[src/rtl/sync_fifo_pkg.sv]
// Shared constants and helpers for the synchronous FIFO and its storage.
package sync_fifo_pkg;

   localparam int unsigned DEFAULT_WIDTH = 8;
   localparam int unsigned DEFAULT_DEPTH = 16;

   // Ceiling log2; returns 0 for n <= 1.
   function automatic int unsigned clog2(input int unsigned n);
      int unsigned r;
      int unsigned v;
      r = 0;
      v = (n > 0) ? n - 1 : 0;
      while (v != 0) begin
         r = r + 1;
         v = v >> 1;
      end
      return r;
   endfunction

endpackage

[src/rtl/fifo_ram.sv]
// Simple dual-port storage: synchronous write, async or registered read.
module fifo_ram
   import sync_fifo_pkg::*;
#(
   parameter int unsigned WIDTH      = DEFAULT_WIDTH,
   parameter int unsigned DEPTH      = DEFAULT_DEPTH,
   parameter bit          ASYNC_READ = 1'b1
) (
   input  logic                      clk,
   input  logic                      reset,
   input  logic                      we,
   input  logic [clog2(DEPTH)-1:0]   waddr,
   input  logic [WIDTH-1:0]          wdata,
   input  logic                      re,
   input  logic [clog2(DEPTH)-1:0]   raddr,
   output logic [WIDTH-1:0]          rdata
);

   logic [WIDTH-1:0] mem [DEPTH];
   logic [WIDTH-1:0] rdata_q;

   always_ff @(posedge clk) begin
      if (we) mem[waddr] <= wdata;
   end

   // Registered read port; only the output register is reset, never the array.
   always_ff @(posedge clk) begin
      if (reset)   rdata_q <= '0;
      else if (re) rdata_q <= mem[raddr];
   end

   assign rdata = ASYNC_READ ? mem[raddr] : rdata_q;

endmodule

[src/rtl/sync_fifo.sv]
// Single-clock FIFO with arbitrary depth, sticky error flags and optional FWFT read.
module sync_fifo
   import sync_fifo_pkg::*;
#(
   parameter int unsigned WIDTH    = DEFAULT_WIDTH,
   parameter int unsigned DEPTH    = DEFAULT_DEPTH,
   parameter int unsigned AF_LEVEL = DEPTH - 2,
   parameter int unsigned AE_LEVEL = 2,
   parameter int unsigned FWFT     = 1
) (
   input  logic                         clk,
   input  logic                         reset,
   input  logic                         write,
   input  logic [WIDTH-1:0]             write_data,
   input  logic                         read,
   output logic [WIDTH-1:0]             read_data,
   output logic                         read_valid,
   input  logic                         flush,
   input  logic                         clear_flags,
   output logic                         full,
   output logic                         empty,
   output logic                         almost_full,
   output logic                         almost_empty,
   output logic                         overflow,
   output logic                         underflow,
   output logic [clog2(DEPTH+1)-1:0]    level
);

   localparam int unsigned AW        = clog2(DEPTH);
   localparam int unsigned LW        = clog2(DEPTH + 1);
   localparam bit          FWFT_MODE = (FWFT != 0);

   logic [AW-1:0] rd_ptr_q, wr_ptr_q, rd_ptr_n, wr_ptr_n;
   logic [LW-1:0] level_q, level_n;
   logic          overflow_q, underflow_q, overflow_n, underflow_n;
   logic          full_q, empty_q, af_q, ae_q;
   logic          full_n, empty_n, af_n, ae_n;
   logic          rv_q;
   logic          rd_acc_c, wr_acc_c;
   logic [WIDTH-1:0] ram_rdata;

   // Wrap explicitly at DEPTH-1 so non-power-of-two depths work.
   function automatic logic [AW-1:0] ptr_inc(input logic [AW-1:0] p);
      return (p == AW'(DEPTH - 1)) ? '0 : p + AW'(1);
   endfunction

   always_comb begin
      rd_acc_c    = read && !empty_q && !flush;
      wr_acc_c    = write && (!full_q || rd_acc_c) && !flush;
      rd_ptr_n    = rd_ptr_q;
      wr_ptr_n    = wr_ptr_q;
      level_n     = level_q;
      overflow_n  = clear_flags ? 1'b0 : overflow_q;
      underflow_n = clear_flags ? 1'b0 : underflow_q;

      // Error events override a same-cycle clear.
      if (!flush && write && !wr_acc_c) overflow_n  = 1'b1;
      if (!flush && read && empty_q)    underflow_n = 1'b1;

      if (flush) begin
         rd_ptr_n = '0;
         wr_ptr_n = '0;
         level_n  = '0;
      end else begin
         if (rd_acc_c) rd_ptr_n = ptr_inc(rd_ptr_q);
         if (wr_acc_c) wr_ptr_n = ptr_inc(wr_ptr_q);
         if (wr_acc_c && !rd_acc_c)      level_n = level_q + LW'(1);
         else if (rd_acc_c && !wr_acc_c) level_n = level_q - LW'(1);
      end

      full_n  = (level_n == LW'(DEPTH));
      empty_n = (level_n == '0);
      af_n    = (32'(level_n) >= AF_LEVEL);
      ae_n    = (32'(level_n) <= AE_LEVEL);
   end

   always_ff @(posedge clk) begin
      if (reset) begin
         rd_ptr_q    <= '0;
         wr_ptr_q    <= '0;
         level_q     <= '0;
         overflow_q  <= 1'b0;
         underflow_q <= 1'b0;
         full_q      <= 1'b0;
         empty_q     <= 1'b1;
         af_q        <= (AF_LEVEL == 0);
         ae_q        <= 1'b1;
         rv_q        <= 1'b0;
      end else begin
         rd_ptr_q    <= rd_ptr_n;
         wr_ptr_q    <= wr_ptr_n;
         level_q     <= level_n;
         overflow_q  <= overflow_n;
         underflow_q <= underflow_n;
         full_q      <= full_n;
         empty_q     <= empty_n;
         af_q        <= af_n;
         ae_q        <= ae_n;
         rv_q        <= rd_acc_c;
      end
   end

   fifo_ram #(
      .WIDTH      (WIDTH),
      .DEPTH      (DEPTH),
      .ASYNC_READ (FWFT_MODE)
   ) u_ram (
      .clk   (clk),
      .reset (reset),
      .we    (wr_acc_c),
      .waddr (wr_ptr_q),
      .wdata (write_data),
      .re    (rd_acc_c),
      .raddr (rd_ptr_q),
      .rdata (ram_rdata)
   );

   assign read_data    = ram_rdata;
   assign read_valid   = FWFT_MODE ? !empty_q : rv_q;
   assign full         = full_q;
   assign empty        = empty_q;
   assign almost_full  = af_q;
   assign almost_empty = ae_q;
   assign overflow     = overflow_q;
   assign underflow    = underflow_q;
   assign level        = level_q;

endmodule

[config.mk]
export PLATFORM = ihp-sg13g2
export DESIGN_NAME = sync_fifo
export DESIGN_NICKNAME = d
export VERILOG_FILES = /design/src/rtl/sync_fifo_pkg.sv /design/src/rtl/fifo_ram.sv /design/src/rtl/sync_fifo.sv
export SDC_FILE = /design/constraint.sdc
export NUM_CORES = 1
export LEC_CHECK = 0
export ABC_AREA = 1
export BUFFER_PORTS_ARGS = -buffer_cell sg13g2_buf_4
export CAP_MARGIN = 20
export CORE_MARGIN = 20
export CORE_UTILIZATION = 55
export DETAILED_ROUTE_END_ITERATION = 10
export HOLD_SLACK_MARGIN = 0.12
export PLACE_DENSITY = 0.76
export SLEW_MARGIN = 20
export SYNTH_ARGS = -nofsm -noshare
export SYNTH_HDL_FRONTEND = slang
export SYNTH_SLANG_ARGS = --single-unit
[constraint.sdc]
create_clock -name clk -period 1.97 [get_ports clk]
set_clock_uncertainty 0.1 [all_clocks]
set_input_delay 0.394 -clock clk [delete_from_list [all_inputs] [get_ports clk]]
set_output_delay 0.394 -clock clk [all_outputs]
set_load 0.02 [all_outputs]
Yosys cells after proc, flatten, opt, wreduce, memory -nomap -nowiden
Memories as Yosys holds them, arrays and structs flattened. A register that Yosys moved wholly into a read port is not among the register bits.
Cells that the tools add are included.
{"block": "classes", "n_lt_le_gt_ge": 2, "n_reduce_logical": 20, "n_mul": 0, "div_mod_pow": 0, "n_mux": 12, "bitwise": 0, "eq_ne": 3, "shifts": 0, "addsub": 4}
{"cell": "two-way mux 4 bit", "n": 4}
{"cell": "two-way mux 5 bit", "n": 3}
{"cell": "logical AND 1 bit", "n": 10}
{"cell": "adder 4 x 1 -> 4 bit (second input constant)", "n": 2}
{"cell": "== test 4 bit (second input constant)", "n": 2}
{"cell": "adder 5 x 1 -> 5 bit (second input constant)", "n": 1}
{"cell": "== test 5 bit (second input constant)", "n": 1}
{"cell": "greater-or-equal comparator 5 x 4 -> 1 bit (second input constant)", "n": 1}
{"cell": "<= comparator 5 x 2 -> 1 bit (second input constant)", "n": 1}
{"cell": "zero test 1 bit", "n": 5}
{"cell": "zero test 5 bit", "n": 1}
{"cell": "two-way mux 1 bit", "n": 5}
{"cell": "subtractor 5 x 1 -> 5 bit (second input constant)", "n": 1}
{"cell": "nonzero test 2 bit", "n": 2}
{"cell": "OR reduction 2 bit", "n": 1}
{"cell": "logical OR 1 bit", "n": 1}
{"block": "totals", "mem_count": 1, "latchBits": 0, "register_bits": 19, "elab_cells": 51, "in_bits": 14, "rom_bits": 0, "ramBits": 128, "out_inout_bits": 20}
{"memory": "u_ram.mem", "words": 16, "word_bits": 8, "rd": 1, "rd_ports_with_merged_regs": 1, "write_ports": 1, "line_no": "fifo_ram.sv:19", "source": "logic [WIDTH-1:0] mem [DEPTH];"}

Depth between registers and ports, before layout
Gate-level depths: netlist of the first run.
{"block": "logic_depth", "depth_word": 12, "mapped_depth": 12, "ltp_nobuf": 11}

Hierarchy
A second synthesis of the first run with hierarchy kept.
{"block": "unflattened", "hier_cells": 908, "area_unflattened_um2": 13580.8}
{"module": "fifo_ram", "cells_per_inst": 781, "seq_area_each_um2": 6270.6, "n_inst": 1, "area_per_inst_um2": 11782.7}
{"module": "sync_fifo", "cells_per_inst": 127, "seq_area_each_um2": 930.8, "n_inst": 1, "area_per_inst_um2": 1798.1}

Worst setup path after synthesis of the first run
Ideal clock, no wire load.
{"block": "synth_timing", "path_kind": "register to output", "from": "reg with a tool-made name", "to": "out read_data[2]", "path_buffers": 3, "arrival_ns": 1.063, "slack_ns": 0.413, "stages_incl_launch_ff": 9, "required_time_ns": 1.476, "path_cell_list": "dfrbpq_1 buf_1 inv_1 buf_1 buf_1 nand2_1 a21oi_1 a22oi_1 o21ai_1"}
{"element": "end: declaration", "line_no": "sync_fifo.sv:16", "source": "output logic [WIDTH-1:0] read_data,"}

==> metrics.md, run 1 <==
| Metric | Value |
|---|---|
| Status | finished, violations left |
| Violated checks | fanout limit |
| Vias per cell | 5.50 |
| Synthesis Warnings | 1 |
| Final worst slack | 80.3 ps |
| ANT nets after route | 0 |
| CTS H-tree depth | 5 |
| Worst min-delay path class | input port to flop |
| Primary FF master, synth | dfrbpq_1 |
| Multi-input logic area | 4840 µm² |
| Core box area | 23500 µm² |
| Fillcell total | 1089 |
| Hold slack final | 150 ps |
| CP Data Arrival Time | 1400 ps |
| Fmax | 0.529 GHz |
| Clk Tree Root Cell | buf_8 |
| Vias in the first global route | 6203 |
| Final Slew Violations | 0 |
| CTS tree | built |
| Rows | 40 |
| Via count | 6354 |
| Pwr/cell area | 475 nW/µm² |
| Crit. End Element | output pin |
| Worst skew pair latency | 370 ps |
| Largest net degree at the start of global routing | 17 |
| Detailed-route wire length per cell | 21.8 µm |
| CTS sink cnt | 151 |
| Ant. Diodes | 0 |
| Total power | 0.00806 W |
| Req. time, crit path | 1480 ps |
| Metal2 WL | 13600 µm |
| I/O Buffers | 33 |
| WL final | 25200 µm |
| Max-fanout violation count | 1 |
| Initial antenna violation count | 0 |
| First-pass GRT wire length | 39900 µm |
| Hpwl dp | 18800 µm |
| CP Cell Sequence | inv_4 -> buf_8 -> buf_1 -> a21oi_1 -> o21ai_1 -> nand3_1 -> nand3_1 -> nand2_1 -> buf_4 |
| FF+latch area | 7400 µm² |
| Minimum clock period | 1890 ps |
| Worst IR drop on VDD | 6.18 mV |
| Critical Path Fanout Max | 6 |
| Initial Utilization | 0.567 |
| Slew @ Worst Pin | 316 ps |
| Slew headroom | 0.874 |
| Max incr delay on CP | 220 ps |
| RSZ-0062 raised after global routing | true |
| Die height | 196 µm |
| Number of remaining DRC errors | 0 |
| DRT iter0 DRCs | 356 |
| WL Metal4 | 846 µm |
| Pleak | 518 nW |
| Most used cell, CP | nand3_1 |
| DIE WIDTH | 196 µm |
| Unique masters post-synth | 27 |
| GRT Total Usage | 0.0884 |
| CTS clk-pin slew, worst paths | 20 ps |
| Max Buffers Root-to-Sink | 3 |
| Tapcells | 0 |
| Grt total ovfl | 0 |
| Die area | 38300 µm² |
| Area grow syn2layout | 27.2% |
| Critical-path cell with the highest stage delay | dfrbpq_2 |
| #FFs+latches synth | 151 |
| # setup viols final | 0 |
| Syn Inst Count | 871 |
| Pre-Repair DR Iteration Count | 5 |
| I/O pin count | 34 |
| Gpl congestion | 0.500 |
| Final nets | 1162 |
| Average size of a mapped cell | 15.3 µm² |
| Fraction of layout cells with a size suffix above 1 | 0.117 |
| Pre-CTS setup slack | 156 ps |
| Kind of critical path | flop to output pin |
| Fin crit share | 0.959 |
| Synthesized cell area | 13300 µm² |
| Metal3 wire len | 10700 µm |
| Startpoint Class | flop |
| CTS buffer count | 49 |
| Register area share after synthesis | 0.555 |
| MaxCap Viol Count | 0 |
| Hold Violations, Final | 0 |
[critical path: cells and delay by family (launching register included)]
kind,cells,cell delay [ps]
buf+inv,4,360
compound gates,2,160
flops,1,220
simple gates,3,270
[Yosys cell counts, types with 2 or more instances]
library cell,number,area share
xnor2_1,2,0.0022
buf_2,28,0.019
nand4_1,2,0.0016
nand2_2,3,0.0024
nor2_2,4,0.0033
buf_1,35,0.019
nand2b_1,25,0.017
dfrbpq_1,151,0.55
inv_1,84,0.034
nor2b_1,4,0.0027
a21oi_1,57,0.039
nand3_1,81,0.055
inv_2,2,0.0011
nand2_1,164,0.089
nor2_1,21,0.011
o21ai_1,182,0.12
nor3_1,16,0.011
[per-stage QoR]
step	std cells	setup TNS [ps]	cell area (µm²)	util
2_1_floorplan	1021	0	14400	-
3_3_place_gp	1094	0	15200	0.645
3_5_place_dp	1094	0	15200	0.645
4_1_cts	1154	-8.00	16800	0.715
5_1_grt	1155	-23.9	17000	0.721
6_report	1155	0	17000	0.721
[cell families after synthesis]
logic type	Yosys count	share of synthesized area
simple gates	322	0.196
buf+inv	154	0.0819
xor+xnor	2	0.00218
compound gates	241	0.165
other cells	1	0.000544
flops	151	0.555
[cell usage in the layout (no fill, tap or decap), types with 2 or more instances in the layout]
| cell | count |
|---|---|
| inv_1 | 91 |
| buf_16 | 16 |
| nand3_1 | 81 |
| a21oi_1 | 56 |
| xnor2_1 | 2 |
| inv_2 | 2 |
| nor2_2 | 4 |
| buf_4 | 43 |
| tiehi | 151 |
| buf_2 | 14 |
| dfrbpq_2 | 2 |
| dlygate4sd3_1 | 2 |
| nand2b_1 | 25 |
| nor2b_1 | 4 |
| buf_8 | 43 |
| dfrbpq_1 | 149 |
| buf_1 | 73 |
| nor2_1 | 21 |
| inv_4 | 3 |
| nand2_1 | 163 |
| nand4_1 | 2 |
| nand2_2 | 4 |
| a21oi_2 | 2 |
| o21ai_1 | 182 |
| nor3_1 | 16 |
[sequential cells by signal (all words and copies together), names as in the netlist, named ones only]
signal / cells
u_ram.mem: 128
level: 5
rd_ptr_q: 4
wr_ptr_q: 4
almost_empty: 1
almost_full: 1
empty: 1
full: 1
overflow: 1
underflow: 1
[repair_timing]
item                       CTS  global route
setup buffers                0             1
setup endpoints to repair    8             8
resized for setup           14            30
hold buffers                 2             0
pin swaps                    1            13
hold endpoints to repair     5             0
[per-layer routing]
metal   part of all wire  GRT usage  vias to the layer above
Metal1                 -          -                     3391
Metal5          0.000079          0                        -
Metal4             0.034          0                        2
Metal2              0.54      0.226                     2831
Metal3              0.42      0.138                      130
[path summary, 6_finish.rpt]
path / from / endpoint / slack (ps) / cells after the start
max reg2reg: empty / u_ram.mem[4][5] / 410 / 9
min reg2reg: u_ram.mem[4][3] / u_ram.mem[4][3] / 190 / 2
max: flop / read_data[6] / 80 / 9
min: clear_flags / underflow / 150 / 4
[report_power, final]
group / total [W] / switching, W / internal (W)
combinational: 0.000301 / 0.000191 / 0.000110
clock: 0.00348 / 0.00106 / 0.00242
sequential: 0.00428 / 0.0000300 / 0.00425
total: 0.00806 / 0.00128 / 0.00678
[final cells by class]
| class | count | area share |
|---|---|---|
| Clock buffer | 49 | 0.0887 |
| Multi-Input combinational cell | 565 | 0.286 |
| Timing Repair Buffer | 142 | 0.0914 |
| Sequential cell | 151 | 0.436 |
| Inverter | 88 | 0.0302 |
| Clock inverter | 9 | 0.00289 |
| Tie cell | 151 | 0.0646 |
Note: power is estimated with default switching activity, not from simulation.
==> inputs of run 2 (changes only) <==
--- a/config.mk
+++ b/config.mk
@@ -5,14 +5,13 @@
 export SDC_FILE = /design/constraint.sdc
 export NUM_CORES = 1
 export LEC_CHECK = 0
-export ABC_AREA = 1
 export BUFFER_PORTS_ARGS = -buffer_cell sg13g2_buf_4
 export CAP_MARGIN = 20
 export CORE_MARGIN = 20
 export CORE_UTILIZATION = 55
 export DETAILED_ROUTE_END_ITERATION = 10
 export HOLD_SLACK_MARGIN = 0.12
-export PLACE_DENSITY = 0.76
+export PLACE_DENSITY = 0.77
 export SLEW_MARGIN = 20
 export SYNTH_ARGS = -nofsm -noshare
 export SYNTH_HDL_FRONTEND = slang
==> metrics.md, run 2 <==
| Metric | Value |
|---|---|
| Vias in the first global route | 4781 |
| ANT nets after route | 0 |
| Fmax | 0.534 GHz |
| Synthesized cell area | 13000 µm² |
| DIE WIDTH | 194 µm |
| Rows | 39 |
| RSZ-0062 raised after global routing | false |
| Metal2 WL | 11600 µm |
| Most frequent cell after synthesis | dfrbpq_1 |
| Most used cell, CP | mux4_1 |
| Core box area | 22600 µm² |
| DRT iter0 DRCs | 227 |
| Metal3 wire len | 9380 µm |
| Most frequent cells in the layout | tiehi (151), dfrbpq_1 (149), mux2_1 (132) |
| Combinational Power Share | 0.040 |
| Synthesis Warnings | 1 |
| Slew headroom | 0.839 |
| Fillcell total | 877 |
| Max incr delay on CP | 240 ps |
| I/O Buffers | 33 |
| Primary FF master, synth | dfrbpq_1 |
| Fin crit share | 0.951 |
| Worst reg2reg setup slack | 390 ps |
| Hold slack final | 137 ps |
| Final nets | 753 |
| Hold Violations, Final | 0 |
| Reg-to-Reg End | u_ram.mem[4][5] |
| Placed cell count | 682 |
| Startpoint Class | flop |
| Cell family with most CP delay | buffers and inverters |
| Util after Layout | 0.716 |
| Max Buffers Root-to-Sink | 3 |
| Setup TNS | 0 ps |
| Pre-Repair DR Iteration Count | 4 |
| Critical Path Fanout Max | 8 |
| CTS H-tree depth | 5 |
| Average size of a mapped cell | 26.0 µm² |
| Kind of critical path | flop to output pin |
| #FFs+latches synth | 151 |
| Synth top area cells | dfrbpq_1 (57%), mux2_1 (18%), mux4_1 (12%) |
| First-pass GRT wire length | 34200 µm |
| Hpwl dp | 15500 µm |
| Initial antenna violation count | 0 |
| MaxCap Viol Count | 0 |
| Area grow syn2layout | 24.5% |
| CTS buffer count | 49 |
| Commonest non-fill, non-tap cell in the layout | tiehi |
| Ant. Diodes | 0 |
| Via count | 4438 |
| Minimum clock period | 1870 ps |
| Syn Inst Count | 499 |
| Compound-Gate Fraction of Synth Area | 0.0134 |
| CP Data Arrival Time | 1380 ps |
| CP Cell Sequence | buf_8 -> buf_2 -> mux4_1 -> mux4_1 -> buf_4 |
| Grt total ovfl | 0 |
| Final Slew Violations | 0 |
| Number of remaining DRC errors | 0 |
| Hold EP | u_ram.mem[0][3] |
| Post-CTS Setup Repair Bufs | 0 |
| Yosys top cell by area | dfrbpq_1 |
| Clk Tree Root Cell | buf_8 |
| Worst skew pair latency | 370 ps |
| Mux contribution to synthesized area | 0.302 |
| GRT Total Usage | 0.0823 |
| P_sw | 0.00124 W |
| XOR/XNOR share of the synthesized area | 0.0134 |
| WL Metal4 | 978 µm |
| Req. time, crit path | 1480 ps |
| Pleak | 534 nW |
| Synth top area share | 0.570 |
| Critical-path cell with the highest stage delay | dfrbpq_2 |
| Tapcells | 0 |
| Vias per cell | 5.95 |
| Hold depth | 2 |
| Clock power share | 0.429 |
| Detailed-route wire length per cell | 29.5 µm |
| CTS tree | built |
| Switch share | 0.153 |
| Total power | 0.00808 W |
| Violated checks | fanout limit |
| Slew @ Worst Pin | 404 ps |
| WL final | 22000 µm |
| Max-fanout violation count | 1 |
| Initial Utilization | 0.575 |
| Status | finished, violations left |
| Worst IR drop on VDD | 3.41 mV |
| Sequential power share | 0.531 |
| Worst min-delay path class | input port to flop |
| CP Buf/Inv Count | 3 |
| Unique masters post-synth | 31 |
| I/O pin count | 34 |
| Die height | 194 µm |
| Gpl congestion | 0.505 |
| Non-Filler Instances | 746 |
| Top reg by flops | u_ram.mem |
| Synth top cells by count | dfrbpq_1 (151), mux2_1 (132), mux4_1 (40) |
| Die area | 37500 µm² |
| Pint | 0.00685 W |
| Origin of the critical flop-to-flop path | empty |
| Cells on worst reg2reg path | 5 |
| Pwr/cell area | 500 nW/µm² |
| Number of flip-flops in the largest register | 128 |
| Crit. End Element | output pin |
| CTS sink cnt | 151 |
| CTS clk-pin slew, worst paths | 20 ps |
| Register area share after synthesis | 0.570 |
| Min-delay src | write_data[3] |
| # setup viols final | 0 |
| Largest net degree at the start of global routing | 17 |
| Fraction of layout cells with a size suffix above 1 | 0.142 |
| Combinational family with the most area after synthesis | multiplexers |
| Simple-gate share of the synthesized area | 0.0549 |
## run 2: repair_timing
action,4_1_cts,5_1_grt
gates cloned,0,0
resized for setup,3,3
hold buffers,5,1
setup endpoints to repair,5,2
pin swaps,0,0
hold endpoints to repair,11,1
## run 2: area by class of cell
cell class | instances | area (µm²) | area share
flip-flops and latches | 151 | 7400 | 0.458
clock inverters | 9 | 49.0 | 0.00303
repair buffers | 96 | 1070 | 0.0663
clock buffers | 49 | 1500 | 0.0931
inverters | 11 | 59.9 | 0.00370
tie cells | 151 | 1100 | 0.0678
multi-input cells | 279 | 4980 | 0.308
## run 2: cell families (layout without fill, tap and decap cells)
kind of cell,Yosys count,in the layout
compound gates,17,17
buf+inv,68,165
simple gates,78,78
mux,172,172
xor+xnor,12,12
flops,151,151
other cells,1,151
## run 2: layer usage
metal,track usage,part of all wire,up-vias
Metal1,-,-,2298
Metal5,0,0.00023,-
Metal3,0.128,0.43,132
Metal4,0.00288,0.045,2
Metal2,0.207,0.53,2006
## run 2: worst max-delay path by stage
stage	to	from	slack, ps	cells past startpoint
after floorplan	read_data[5]	flop	420	4
after global placement	u_ram.mem[4][6]	flush	220	6
after detailed placement	u_ram.mem[4][5]	flush	150	6
after CTS	read_data[5]	flop	10	4
after global routing	read_data[5]	flop	9	5
final	read_data[2]	flop	100	5
## run 2: per-stage QoR
step	worst slack (ps)	cell area [µm²]
after floorplan	417	14100
after global placement	224	14500
after detailed placement	153	14500
after CTS	13.3	16100
after global routing	9.29	16200
final	95.8	16200
## run 2: power by group through the flow
| stage | clock network [W] | logic [W] | registers (W) |
|---|---|---|---|
| after floorplan | 0 | 0.000221 | 0.00431 |
| after global placement | 0 | 0.000309 | 0.00432 |
| after detailed placement | 0 | 0.000315 | 0.00432 |
| after CTS | 0.00350 | 0.000323 | 0.00429 |
| after global routing | 0.00364 | 0.000356 | 0.00429 |
| final | 0.00347 | 0.000327 | 0.00429 |
==> inputs of run 3 (changes only) <==
--- a/config.mk
+++ b/config.mk
@@ -7,6 +7,7 @@
 export LEC_CHECK = 0
 export BUFFER_PORTS_ARGS = -buffer_cell sg13g2_buf_4
 export CAP_MARGIN = 20
+export CORE_ASPECT_RATIO = 1.5
 export CORE_MARGIN = 20
 export CORE_UTILIZATION = 55
 export DETAILED_ROUTE_END_ITERATION = 10
==> metrics.md, run 3 (synthesis results as in run 2) <==
| Metric | Value |
|---|---|
| Gpl congestion | 0.523 |
| Origin of the critical flop-to-flop path | empty |
| Hold depth | 2 |
| CP Cell Sequence | buf_1 -> mux4_1 -> mux4_1 -> buf_4 |
| Detailed-route wire length per cell | 27.9 µm |
| Core box area | 23200 µm² |
| DRT iter0 DRCs | 247 |
| Slew @ Worst Pin | 343 ps |
| Most used cell, CP | mux4_1 |
| Pint | 0.00684 W |
| CP Buf/Inv Count | 2 |
| Ant. Diodes | 0 |
| MaxCap Viol Count | 0 |
| CTS clk-pin slew, worst paths | 20 ps |
| CP Data Arrival Time | 1400 ps |
| Min-delay src | write_data[3] |
| Area grow syn2layout | 24.7% |
| Crit. End Element | output pin |
| Startpoint Class | flop |
| Final nets | 756 |
| Worst min-delay path class | input port to flop |
| CTS tree | built |
| P_sw | 0.00122 W |
| I/O pin count | 34 |
| Tapcells | 0 |
| Vias in the first global route | 4812 |
| # setup viols final | 0 |
| I/O Buffers | 33 |
| Number of remaining DRC errors | 0 |
| Via count | 4415 |
| Minimum clock period | 1890 ps |
| Reg-to-Reg End | almost_full |
| Pleak | 566 nW |
| CTS buffer count | 49 |
| Critical-path cell with the highest stage delay | mux4_1 |
| Fmax | 0.529 GHz |
| Largest net degree at the start of global routing | 17 |
| First-pass GRT wire length | 33400 µm |
| Grt total ovfl | 0 |
| Clk Tree Root Cell | buf_8 |
| Commonest non-fill, non-tap cell in the layout | tiehi |
| Hold EP | u_ram.mem[6][3] |
| Hold Violations, Final | 0 |
| Max-fanout violation count | 1 |
| Multi-input logic area | 4980 µm² |
| Hpwl dp | 15500 µm |
| Violated checks | fanout limit |
| Clock power share | 0.428 |
| Worst IR drop on VDD | 8.34 mV |
| Top reg by flops | u_ram.mem |
| Die area | 37800 µm² |
| FF+latch area | 7400 µm² |
| Status | finished, violations left |
| Most frequent cells in the layout | tiehi (151), dfrbpq_1 (149), mux2_1 (132) |
| Switch share | 0.152 |
| Initial antenna violation count | 0 |
| Initial Utilization | 0.560 |
| Worst reg2reg setup slack | 450 ps |
| CTS H-tree depth | 5 |
| Die height | 228 µm |
| Util after Layout | 0.698 |
| Worst skew pair latency | 360 ps |
| ANT nets after route | 0 |
| Slew headroom | 0.863 |
| Pre-Repair DR Iteration Count | 4 |
| Cell family with most CP delay | multiplexers |
| Fin crit share | 0.960 |
| GRT Total Usage | 0.0782 |
| Rows | 49 |
| WL final | 20900 µm |
| Pwr/cell area | 498 nW/µm² |
| DIE WIDTH | 165 µm |
| Sequential power share | 0.532 |
| Cells on worst reg2reg path | 6 |
| Final Slew Violations | 0 |
| Max incr delay on CP | 290 ps |
| Kind of critical path | flop to output pin |
| Req. time, crit path | 1480 ps |
| Vias per cell | 5.89 |
| CTS sink cnt | 151 |
| Fraction of layout cells with a size suffix above 1 | 0.139 |
| Number of flip-flops in the largest register | 128 |
| Max Buffers Root-to-Sink | 3 |
| Critical Path Fanout Max | 6 |
| Fillcell total | 942 |
| Setup TNS | 0 ps |
| Combinational Power Share | 0.040 |
-- run 3: changes by cell type in the layout (fill, tap and decap cells not counted), sizes merged --
| cell | previous run | this run |
|---|---|---|
| buf | 139 | 142 |
-- run 3: worst max-delay path by stage --
stage,from,end,slack (ps),cells past startpoint
finish,flop,read_data[6],80,4
global route,flop,read_data[3],-2,5
CTS,flop,read_data[3],10,5
detailed placement,flush,u_ram.mem[11][1],240,7
global placement,flush,u_ram.mem[9][3],270,7
floorplan,flop,read_data[5],420,4
-- run 3: power groups by stage --
stage	logic, W	clock network (W)	registers, W
after floorplan	0.000221	0	0.00431
after global placement	0.000308	0	0.00432
after detailed placement	0.000313	0	0.00432
after CTS	0.000322	0.00348	0.00429
after global routing	0.000358	0.00362	0.00429
final	0.000326	0.00345	0.00429
-- run 3: repair_timing --
item,CTS,global route
hold buffers,5,1
resized for setup,2,1
endpoints found under the setup margin,8,7
setup buffers,0,5
hold endpoints to repair,8,1
-- run 3: final cells by class --
cell class | count | area share
Clock buffer | 49 | 0.0929
Sequential cell | 151 | 0.457
Tie cell | 151 | 0.0677
Clock inverter | 9 | 0.00303
Inverter | 11 | 0.00370
Timing Repair Buffer | 99 | 0.0680
Multi-Input combinational cell | 279 | 0.308
-- run 3: layer usage --
layer | routed length, µm | track usage
Metal2 | 12100 | 0.206
Metal3 | 8440 | 0.114
Metal4 | 395 | 0.00130
Metal5 | 5 | 0
-- run 3: metrics by stage --
step	setup slack, ps	hold slack, ps	area, µm²	cells	power, W
2_1_floorplan	417	199	14100	649	0.00453
5_1_grt	-1.98	131	16200	749	0.00827
3_3_place_gp	270	208	14500	680	0.00463
6_report	79.6	143	16200	749	0.00807
4_1_cts	12.1	124	16100	743	0.00809
3_5_place_dp	243	209	14500	680	0.00464
